**config.mk**
```make
export PLATFORM = asap7
export DESIGN_NAME = cdb_arbiter_flat
export DESIGN_NICKNAME = d
export VERILOG_FILES = /design/src/rtl/cdb_arbiter_if.sv /design/src/rtl/cdb_arbiter.sv /design/src/flat_wrapper.sv
export SDC_FILE = /design/constraint.sdc
export NUM_CORES = 1
export LEC_CHECK = 0
export ABC_AREA = 1
export BUFFER_PORTS_ARGS = -buffer_cell BUFx4_ASAP7_75t_R
export CAP_MARGIN = 20
export CORE_AREA = 1 1 17.4 16
export CORNER = BC
export DETAILED_ROUTE_END_ITERATION = 7
export DIE_AREA = 0 0 18.4 17
export PLACE_DENSITY = 0.76
export SLEW_MARGIN = 25
export SYNTH_ARGS = -nofsm -noshare
export SYNTH_HDL_FRONTEND = slang
export SYNTH_SLANG_ARGS = --single-unit
```
**constraint.sdc**
```tcl
# times in ps, capacitances in fF
create_clock -name clock -period 840 [get_ports clock]
set_input_delay 84 -clock clock [delete_from_list [all_inputs] [get_ports clock]]
set_output_delay 84 -clock clock [all_outputs]
set_load 1 [all_outputs]
```
**src/rtl/cdb_arbiter_if.sv**
```systemverilog
// Bundle of FU completion requests and CDB broadcast slots shared by the
// functional units (master side) and the arbiter (slave side).
interface cdb_arbiter_if #(
  parameter int NUM_FU    = 4,
  parameter int NUM_CDB   = 2,
  parameter int PREG_BITS = 6,
  parameter int DATA_BITS = 32
);
  logic [NUM_FU-1:0]                 fu_req;
  logic [NUM_FU-1:0][PREG_BITS-1:0]  fu_dest;
  logic [NUM_FU-1:0][DATA_BITS-1:0]  fu_data;
  logic [NUM_FU-1:0]                 fu_grant;
  logic [NUM_CDB-1:0]                cdb_valid;
  logic [NUM_CDB-1:0][PREG_BITS-1:0] cdb_reg;
  logic [NUM_CDB-1:0][DATA_BITS-1:0] cdb_data;

  modport master (
    output fu_req, fu_dest, fu_data,
    input  fu_grant, cdb_valid, cdb_reg, cdb_data
  );

  modport slave (
    input  fu_req, fu_dest, fu_data,
    output fu_grant, cdb_valid, cdb_reg, cdb_data
  );
endinterface

```
**src/rtl/cdb_arbiter.sv**
```systemverilog
// Round-robin common-data-bus arbiter: grants up to NUM_CDB finished FUs per
// cycle starting from a rotating pointer and broadcasts their results one cycle later.
module cdb_arbiter #(
  parameter int NUM_FU    = 4,
  parameter int NUM_CDB   = 2,
  parameter int PREG_BITS = 6,
  parameter int DATA_BITS = 32
) (
  input  logic          clock,
  input  logic          reset,
  cdb_arbiter_if.slave  bus
);
  localparam int PTR_BITS = $clog2(NUM_FU);
  localparam int CNT_BITS = $clog2(NUM_CDB + 1);

  logic [PTR_BITS-1:0]               r_rrPtr;
  logic [NUM_CDB-1:0]                r_cdbValid;
  logic [NUM_CDB-1:0][PREG_BITS-1:0] r_cdbReg;
  logic [NUM_CDB-1:0][DATA_BITS-1:0] r_cdbData;

  logic [NUM_FU-1:0][PTR_BITS-1:0]   w_scanIdx;
  logic [NUM_FU-1:0]                 w_grant;
  logic [NUM_CDB-1:0]                w_slotValid;
  logic [NUM_CDB-1:0][PTR_BITS-1:0]  w_slotIdx;
  logic [PTR_BITS-1:0]               w_lastIdx;
  logic [PTR_BITS-1:0]               w_nextPtr;
  logic [CNT_BITS-1:0]               w_rank;
  logic [PTR_BITS:0]                 w_sum;
  logic                              w_anyGrant;

  // Scan position j maps to FU (rr_ptr + j) mod NUM_FU; works for non-power-of-two NUM_FU.
  always_comb begin
    w_scanIdx = '0;
    w_sum     = '0;
    for (int j = 0; j < NUM_FU; j++) begin
      w_sum = {1'b0, r_rrPtr} + (PTR_BITS+1)'(j);
      if (w_sum >= (PTR_BITS+1)'(NUM_FU))
        w_scanIdx[j] = PTR_BITS'(w_sum - (PTR_BITS+1)'(NUM_FU));
      else
        w_scanIdx[j] = PTR_BITS'(w_sum);
    end
  end

  always_comb begin
    w_grant     = '0;
    w_slotValid = '0;
    w_slotIdx   = '0;
    w_lastIdx   = r_rrPtr;
    w_rank      = '0;
    for (int j = 0; j < NUM_FU; j++) begin
      if (bus.fu_req[w_scanIdx[j]] && (w_rank < CNT_BITS'(NUM_CDB))) begin
        w_grant[w_scanIdx[j]] = 1'b1;
        for (int k = 0; k < NUM_CDB; k++) begin
          if (w_rank == CNT_BITS'(k)) begin
            w_slotValid[k] = 1'b1;
            w_slotIdx[k]   = w_scanIdx[j];
          end
        end
        w_lastIdx = w_scanIdx[j];
        w_rank    = w_rank + CNT_BITS'(1);
      end
    end
  end

  assign w_anyGrant = |w_grant;
  assign w_nextPtr  = (w_lastIdx == PTR_BITS'(NUM_FU - 1)) ? '0 : w_lastIdx + PTR_BITS'(1);

  always_ff @(posedge clock or posedge reset) begin
    if (reset) begin
      r_rrPtr    <= '0;
      r_cdbValid <= '0;
      r_cdbReg   <= '0;
      r_cdbData  <= '0;
    end else begin
      if (w_anyGrant)
        r_rrPtr <= w_nextPtr;
      for (int k = 0; k < NUM_CDB; k++) begin
        r_cdbValid[k] <= w_slotValid[k];
        r_cdbReg[k]   <= w_slotValid[k] ? bus.fu_dest[w_slotIdx[k]] : '0;
        r_cdbData[k]  <= w_slotValid[k] ? bus.fu_data[w_slotIdx[k]] : '0;
      end
    end
  end

  // Grants feed the FUs' retire enables, so they must be silenced during reset.
  assign bus.fu_grant  = reset ? '0 : w_grant;
  assign bus.cdb_valid = r_cdbValid;
  assign bus.cdb_reg   = r_cdbReg;
  assign bus.cdb_data  = r_cdbData;
endmodule

```
**src/flat_wrapper.sv**
```systemverilog
// flat-port wrapper written by rule: the top's interface ports become plain ports
module cdb_arbiter_flat 
#(
  parameter int NUM_FU    = 4,
  parameter int NUM_CDB   = 2,
  parameter int PREG_BITS = 6,
  parameter int DATA_BITS = 32
)
  (clock, reset, bus_fu_req, bus_fu_dest, bus_fu_data, bus_fu_grant, bus_cdb_valid, bus_cdb_reg, bus_cdb_data);
  cdb_arbiter_if #(.NUM_FU(NUM_FU), .NUM_CDB(NUM_CDB), .PREG_BITS(PREG_BITS), .DATA_BITS(DATA_BITS)) bus_i ();
  input  logic clock;
  input  logic reset;
  input wire logic [$bits(bus_i.fu_req)-1:0] bus_fu_req;
  input wire logic [$bits(bus_i.fu_dest)-1:0] bus_fu_dest;
  input wire logic [$bits(bus_i.fu_data)-1:0] bus_fu_data;
  output wire logic [$bits(bus_i.fu_grant)-1:0] bus_fu_grant;
  output wire logic [$bits(bus_i.cdb_valid)-1:0] bus_cdb_valid;
  output wire logic [$bits(bus_i.cdb_reg)-1:0] bus_cdb_reg;
  output wire logic [$bits(bus_i.cdb_data)-1:0] bus_cdb_data;
  assign bus_i.fu_req = bus_fu_req;
  assign bus_i.fu_dest = bus_fu_dest;
  assign bus_i.fu_data = bus_fu_data;
  assign bus_fu_grant = bus_i.fu_grant;
  assign bus_cdb_valid = bus_i.cdb_valid;
  assign bus_cdb_reg = bus_i.cdb_reg;
  assign bus_cdb_data = bus_i.cdb_data;
  cdb_arbiter #(.NUM_FU(NUM_FU), .NUM_CDB(NUM_CDB), .PREG_BITS(PREG_BITS), .DATA_BITS(DATA_BITS)) u_core (.clock(clock), .reset(reset), .bus(bus_i));
endmodule
```
==> out/qor.csv, run 1 <==
metric,value,unit
status,finished clean,
Die Area,313,sq um
area of the multi-input gates,69.5,sq um
CP startpoint kind,flip-flop,
hold slack,50.4,ps
Ports,240,
Critical Path RT,881,ps
Hold Path Class,in -> async,
largest net degree at the start of global routing,78,
Rows,55,
critical path class,reg -> reg,
"critical path fanouts, max",76,
share of cells above drive strength 1,0.229,
crit path cell chain,"INVx3, NAND2x1, NAND2x1, NOR2x1, NOR2x1, NAND2x1, AND3x4, NOR2x2, INVx4, AOI21x1, OAI21x1, AOI21x1",
Synth Cell Area,118,sq um
synthesized area per cell,0.112,sq um
clock sink count,80,
RePlAce Congestion,0.552,
worst r2r src,u_core.r_rrPtr[0],
Via density,7.13,
latest clock arrival within the worst-skew pair,48,ps
Max Clk Rate,1.72,GHz
M4 WL,420,um
Nets,1464,
DRC Markers,0,
setup TNS,0,ps
starting density of the core,0.487,
Cells after DPL,1403,
GR Overflow Total,0,
fin worst setup slack,259,ps
M2 Wirelength,1110,um
"commonest non-fill, non-tap cell in the layout",BUFx4,
Mapped Cells,1056,
setup repair bufs after CTS,0,
Worst-Margin Slew,241,ps
Layout fillers,1335,
routed vias,10100,
most frequent cells in the layout,"BUFx4 (248), INVx1 (243), AO21x1 (238)",
minimum clock period,581,ps
max cap viols,0,
Worst slew margin,0.247,
Final Max Slew Viols,0,
WL/cell,2.19,um
max reg flops,64,
HPWL Detailed,2140,um
most used cell along the critical path,NAND2x1,
M3 WL,1440,um
1st-iter DRT viols,137,
CTS Buf Count,9,
Crit. End Element,flip-flop,
Antenna Cells,0,
crit share post-route,0.691,
Max Buffers Root-to-Sink,2,
PortBufs,239,
flop2flop setup slack,259,ps
Fin. Hold Viols,0,
WL final,3120,um
Synthesis Warnings,1,
Final ANT Viol Nets,0,
die width,18.4,um
Clock Pin Slew Worst Setup and Hold Paths,20,ps
"delay-heaviest family, CP",simple AND/OR/NAND/NOR gates,
Tot GR Track Use,0.120,
CTS HTree Levels,3,
Clock Skew,2.29,ps
unrepaired setup endpoints after global routing,false,
DR pass1 iterations,3,
area grow syn2layout,23.2,%
worst path buffer plus inverter count,2,
critical path depth,12,
Post-CTS Hold Buffers,0,
crit path DAT,621,ps
"FF+latch count, synth",80,
Finished Layout Cells,1421,
core footprint,243,sq um
Unique masters post-synth,26,
r2r worst-path depth,12,
Setup WS pre-CTS,277,ps
first-pass GRT wire length,4860,um
root buf cell,BUFx4,
endpoints failing setup,0,
Critical Path Slowest Stage Cell,INVx4,
vias in the first global route,9599,
Die Ht,17,um
FF/Latch Area,30.3,sq um
Crit path largest cell delay,123,ps
sequential cell area fraction in the yosys report,0.256,
worst reg2reg endpoint,u_core.bus.cdb_data[63],
CTS resizes,0,
CTS tree,built,
[stage by stage]
step	util	cell area (sq um)
after CTS	0.598	145
after global routing	0.600	146
after detailed placement	0.590	143
after global placement	0.587	143
final	0.600	146
after floorplan	-	122
[logic make-up (layout without fill, tap and decap cells)]
kind of cell,after synthesis,after routing,synth area share
AOI/OAI and AO/OA,488,488,0.422
xor gates and xnor gates,4,4,0.00554
adders and majority gates,2,2,0.00222
buffers and inverters,341,517,0.158
DFF,80,80,0.256
other,1,80,0.000369
and+or+nand+nor,140,140,0.156
[synth_stat cells]
| cell type | number | area (sq um) |
|---|---|---|
| BUFx2 | 59 | 4.30 |
| NOR2x1 | 22 | 1.92 |
| OA21x2 | 4 | 0.408 |
| AND3x4 | 1 | 0.204 |
| BUFx6f | 7 | 1.02 |
| NAND2x1 | 24 | 2.10 |
| BUFx3 | 21 | 1.84 |
| NOR2x2 | 3 | 0.437 |
| AOI21x1 | 157 | 18.3 |
| AO21x1 | 238 | 20.8 |
| AND2x2 | 4 | 0.350 |
| AND3x1 | 3 | 0.262 |
| INVx1 | 244 | 10.7 |
| NOR3x1 | 76 | 12.2 |
| BUFx4f | 4 | 0.467 |
| TIEHIx1 | 1 | 0.0437 |
| NAND2x2 | 7 | 1.02 |
| AOI22x1 | 2 | 0.292 |
| DFFASRHQNx1 | 80 | 30.3 |
| INVx2 | 4 | 0.233 |
| MAJx2 | 2 | 0.262 |
| INVx3 | 2 | 0.146 |
| XOR2x2 | 3 | 0.481 |
| AO32x1 | 2 | 0.233 |
| OAI21x1 | 85 | 9.91 |
| XNOR2x1 | 1 | 0.175 |
[area by class of cell]
class	instances	area share
Clock buffer	13	0.0119
Clock inverter	3	0.00170
Inverter	250	0.0761
Multi-Input combinational cell	634	0.476
Sequential cell	80	0.208
Tap cell	110	0.0220
Tie cell	80	0.0240
Timing Repair Buffer	251	0.180
[worst max-delay path by stage]
stage	from	end
after floorplan	reset	bus_fu_grant[0]
after global placement	u_core.r_rrPtr[0]	u_core.bus.cdb_reg[5]
after detailed placement	u_core.r_rrPtr[0]	u_core.bus.cdb_data[14]
after CTS	u_core.r_rrPtr[0]	u_core.bus.cdb_data[17]
after global routing	u_core.r_rrPtr[0]	u_core.bus.cdb_data[32]
final	u_core.r_rrPtr[0]	u_core.bus.cdb_data[63]
[routing by layer]
layer | vias to the layer above | part of all wire | GRT usage
M7 | - | 0 | 0
M6 | 0 | 0 | 0
M5 | 0 | 0.047 | 0.0367
M4 | 164 | 0.13 | 0.0403
M3 | 835 | 0.46 | 0.228
M2 | 5308 | 0.36 | 0.284
M1 | 3823 | - | -
Power of run 1 is not shown: default switching activity piles up to over one toggle a cycle in this logic, so the estimate is an artifact.
==> inputs of run 2 (changes only) <==
--- a/config.mk
+++ b/config.mk
@@ -12,7 +12,7 @@
 export CORNER = BC
 export DETAILED_ROUTE_END_ITERATION = 7
 export DIE_AREA = 0 0 18.4 17
-export PLACE_DENSITY = 0.76
+export PLACE_DENSITY = 0.78
 export SLEW_MARGIN = 25
 export SYNTH_ARGS = -nofsm -noshare
 export SYNTH_HDL_FRONTEND = slang
==> constraint.sdc (replaced) <==
# times in ps, capacitances in fF
create_clock -name clock -period 500 [get_ports clock]
set_input_delay 50 -clock clock [delete_from_list [all_inputs] [get_ports clock]]
set_output_delay 50 -clock clock [all_outputs]
set_load 1 [all_outputs]
==> out/qor.csv, run 2 (synthesis results as in run 1) <==
metric,value,unit
"commonest non-fill, non-tap cell in the layout",BUFx4,
WL/cell,2.21,um
share of cells above drive strength 1,0.233,
critical path class,reg -> reg,
worst r2r src,u_core.r_rrPtr[0],
Setup WS pre-CTS,111,ps
CTS HTree Levels,3,
Crit path largest cell delay,75,ps
crit share post-route,0.864,
Max Clk Rate,2.31,GHz
DR pass1 iterations,4,
GR Overflow Total,0,
Die Area,313,sq um
DRC Markers,0,
Max Buffers Root-to-Sink,2,
Final Max Slew Viols,0,
r2r worst-path depth,13,
max cap viols,0,
CTS resizes,0,
Worst Setup SP,u_core.r_rrPtr[0],
Ports,240,
clock sink count,80,
Post-CTS Hold Buffers,0,
root buf cell,BUFx4,
Clock Skew,2.91,ps
FF/Latch Area,30.3,sq um
HPWL Detailed,2200,um
vias in the first global route,9401,
WL final,3160,um
routed vias,10200,
largest net degree at the start of global routing,77,
CTS tree,built,
Rows,55,
flop2flop setup slack,68,ps
crit path cell chain,"BUFx3, NAND2x1, NAND2x1, NOR2x1, NOR2x1, NAND2x1, AND3x4, NOR2x2, BUFx6f, BUFx16f, NOR3x1, OAI21x1, AOI21x1",
crit path DAT,468,ps
Hold Path Class,in -> async,
Layout fillers,1356,
Clock Pin Slew Worst Setup and Hold Paths,19,ps
Worst-Margin Slew,234,ps
Worst slew margin,0.270,
Die Ht,17,um
"critical path fanouts, max",40,
Critical Path Slowest Stage Cell,DFFASRHQNx1,
Nets,1472,
endpoints failing setup,0,
core footprint,243,sq um
Fin. Hold Viols,0,
PortBufs,239,
starting density of the core,0.487,
worst reg2reg endpoint,u_core.bus.cdb_reg[10],
setup repair bufs after CTS,0,
first-pass GRT wire length,4930,um
most frequent cells in the layout,"BUFx4 (248), INVx1 (243), AO21x1 (238)",
most used cell along the critical path,NAND2x1,
RePlAce Congestion,0.571,
die width,18.4,um
Crit. End Element,flip-flop,
minimum clock period,432,ps
area grow syn2layout,23.7,%
Tot GR Track Use,0.122,
1st-iter DRT viols,271,
Critical Path RT,536,ps
Via density,7.16,
unrepaired setup endpoints after global routing,false,
CTS Buf Count,9,
latest clock arrival within the worst-skew pair,49,ps
setup TNS,0,ps
max reg flops,64,
Final ANT Viol Nets,0,
area of the multi-input gates,69.5,sq um
crit path capture,u_core.bus.cdb_reg[10],
status,finished clean,
Antenna Cells,0,
fin worst setup slack,67.8,ps
CP startpoint kind,flip-flop,
==> run 2: metrics by stage <==
stage               cell area [sq um]  utilization  hold WS (ps)  instances
CTS                               146        0.599          19.0       1425
global placement                  144        0.592          73.2       1410
detailed placement                144        0.592          72.9       1410
global route                      146        0.603          17.6       1428
finish                            146        0.603          20.1       1428
floorplan                         122            -          66.7       1135
==> run 2: area by class of cell <==
cell class,instances,share of cell area
Multi-Input combinational cell,634,0.475
Sequential cell,80,0.207
Timing Repair Buffer,259,0.185
Inverter,250,0.0757
Tie cell,80,0.0239
Tap cell,110,0.0219
Clock buffer,13,0.0108
Clock inverter,2,0.000995
==> run 2: worst min path at each step <==
stage,start,end,slack (ps),depth (start not counted)
floorplan,bus_fu_data[16],u_core.bus.cdb_data[48],67,4
global placement,reset,u_core.r_rrPtr[0],73,2
detailed placement,reset,u_core.r_rrPtr[0],73,2
CTS,reset,u_core.bus.cdb_reg[10],19,2
global route,reset,u_core.bus.cdb_reg[10],18,2
finish,reset,u_core.bus.cdb_valid[1],20,2
==> run 2: worst max-delay path, delay by kind of cell (launching register included) <==
family / cells / cell delay (ps)
AOI/OAI and AO/OA: 2 / 22
buffers and inverters: 3 / 100
DFF: 1 / 75
and+or+nand+nor: 8 / 144
==> run 2: metal layers <==
metal,global-route usage,share of wire,vias up,routed length (um)
M6,0,0,0,0
M7,0,0,-,0
M5,0.0380,0.044,0,139
M4,0.0345,0.14,145,435
M2,0.283,0.34,5265,1080
M1,-,-,3839,-
M3,0.240,0.48,969,1510
Power of run 2 is left out for the same reason.
==> inputs of run 3 (changes only) <==
--- a/config.mk
+++ b/config.mk
@@ -8,11 +8,10 @@
 export ABC_AREA = 1
 export BUFFER_PORTS_ARGS = -buffer_cell BUFx4_ASAP7_75t_R
 export CAP_MARGIN = 20
-export CORE_AREA = 1 1 17.4 16
+export CORE_AREA = 1 1 21.8 19.9
 export CORNER = BC
 export DETAILED_ROUTE_END_ITERATION = 7
-export DIE_AREA = 0 0 18.4 17
-export PLACE_DENSITY = 0.78
+export DIE_AREA = 0 0 22.8 20.9
 export SLEW_MARGIN = 25
 export SYNTH_ARGS = -nofsm -noshare
 export SYNTH_HDL_FRONTEND = slang
==> out/qor.csv, run 3 (synthesis results as in run 1) <==
metric,value,unit
M3 WL,1650,um
routed vias,10300,
WL/cell,2.49,um
Worst slew margin,0.192,
Critical Path RT,542,ps
flop2flop setup slack,63,ps
Crit. End Element,flip-flop,
endpoints failing setup,0,
clock sink count,80,
crit path cell chain,"INVx3, NAND2x1, NAND2x1, NOR2x1, NOR2x1, NAND2x1, AND3x4, NOR2x2, INVx3, BUFx6f, AOI21x1, OAI21x1, AOI21x1",
Final Max Slew Viols,0,
die width,22.8,um
share of cells above drive strength 1,0.238,
status,finished clean,
M2 Wirelength,1520,um
Post-CTS Hold Buffers,0,
most used cell along the critical path,NAND2x1,
max reg flops,64,
PortBufs,239,
Fin. Hold Viols,0,
DR pass1 iterations,4,
CP startpoint kind,flip-flop,
HPWL Detailed,2580,um
WL final,3650,um
critical path class,reg -> reg,
Rows,69,
Tot GR Track Use,0.0917,
FF/Latch Area,30.3,sq um
Layout fillers,2085,
unrepaired setup endpoints after global routing,false,
Max Buffers Root-to-Sink,2,
Setup WS pre-CTS,93.4,ps
starting density of the core,0.307,
crit share post-route,0.874,
Die Area,477,sq um
RePlAce Congestion,0.548,
CTS Buf Count,9,
Critical Path Slowest Stage Cell,DFFASRHQNx1,
Die Ht,20.9,um
fin worst setup slack,63.2,ps
first-pass GRT wire length,5520,um
M4 WL,339,um
Max Clk Rate,2.29,GHz
Clock Skew,3.79,ps
max cap viols,0,
setup repair bufs after CTS,0,
minimum clock period,437,ps
CTS tree,built,
latest clock arrival within the worst-skew pair,51,ps
Via density,7.06,
Ports,240,
Final ANT Viol Nets,0,
"critical path fanouts, max",53,
Worst-Margin Slew,259,ps
setup TNS,0,ps
core footprint,386,sq um
largest net degree at the start of global routing,78,
1st-iter DRT viols,233,
Crit path largest cell delay,92,ps
Clock Pin Slew Worst Setup and Hold Paths,21,ps
GR Overflow Total,0,
area of the multi-input gates,69.5,sq um
"commonest non-fill, non-tap cell in the layout",BUFx4,
most frequent cells in the layout,"BUFx4 (248), INVx1 (243), AO21x1 (238)",
DRC Markers,0,
vias in the first global route,9665,
CTS HTree Levels,3,
area grow syn2layout,24.9,%
Antenna Cells,0,
root buf cell,BUFx4,
Nets,1480,
crit path DAT,479,ps
CTS resizes,0,
Hold Path Class,in -> async,
-- run 3: cell count changes in the layout (fill, tap and decap cells not counted) --
cell / previous run / this run
INVx3: 5 / 3
BUFx3: 11 / 15
BUFx12f: 1 / 0
INVx5: 0 / 1
INVx4: 0 / 2
BUFx6f: 6 / 13
BUFx16f: 2 / 0
-- run 3: area by class of cell --
class,count,area share
Clock buffer,13,0.0106
Clock inverter,3,0.00187
Inverter,250,0.0749
Multi-Input combinational cell,634,0.470
Sequential cell,80,0.205
Tap cell,138,0.0272
Tie cell,80,0.0237
Timing Repair Buffer,267,0.187
-- run 3: worst max-delay path: cells and delay by family, from the launching register on --
family / cells / cell delay, ps
buffers and inverters: 3 / 64
AOI/OAI and AO/OA: 3 / 53
and+or+nand+nor: 7 / 132
DFF: 1 / 92
-- run 3: layer usage --
metal | part of all wire | vias to the layer above | track usage
M1 | - | 3855 | -
M2 | 0.42 | 5646 | 0.227
M3 | 0.45 | 684 | 0.171
M4 | 0.093 | 155 | 0.0266
M5 | 0.039 | 0 | 0.0238
M6 | 0 | 0 | 0
M7 | 0 | - | 0
-- run 3: worst paths after layout --
| check | from | end | cells past startpoint |
|---|---|---|---|
| worst max-delay path | u_core.r_rrPtr[0] | u_core.bus.cdb_data[47] | 13 |
| worst min-delay path | reset | u_core.bus.cdb_data[4] | 2 |
| worst max register to register | u_core.r_rrPtr[0] | u_core.bus.cdb_data[47] | 13 |
| worst min register to register | u_core.r_rrPtr[1] | u_core.r_rrPtr[1] | 3 |
| max in group asynchronous | reset | u_core.bus.cdb_data[9] | 3 |
| min in group clock | bus_fu_data[64] | u_core.bus.cdb_data[32] | 5 |
-- run 3: metrics by stage --
| step | std cells | area, sq um | util | hold slack [ps] |
|---|---|---|---|---|
| after CTS | 1465 | 148 | 0.383 | 12.7 |
| after global routing | 1465 | 148 | 0.383 | 11.8 |
| after detailed placement | 1449 | 146 | 0.378 | 68.8 |
| after floorplan | 1135 | 122 | - | 66.7 |
| final | 1465 | 148 | 0.383 | 14.3 |
| after global placement | 1449 | 146 | 0.378 | 68.4 |
Power of run 3 is left out for the same reason.
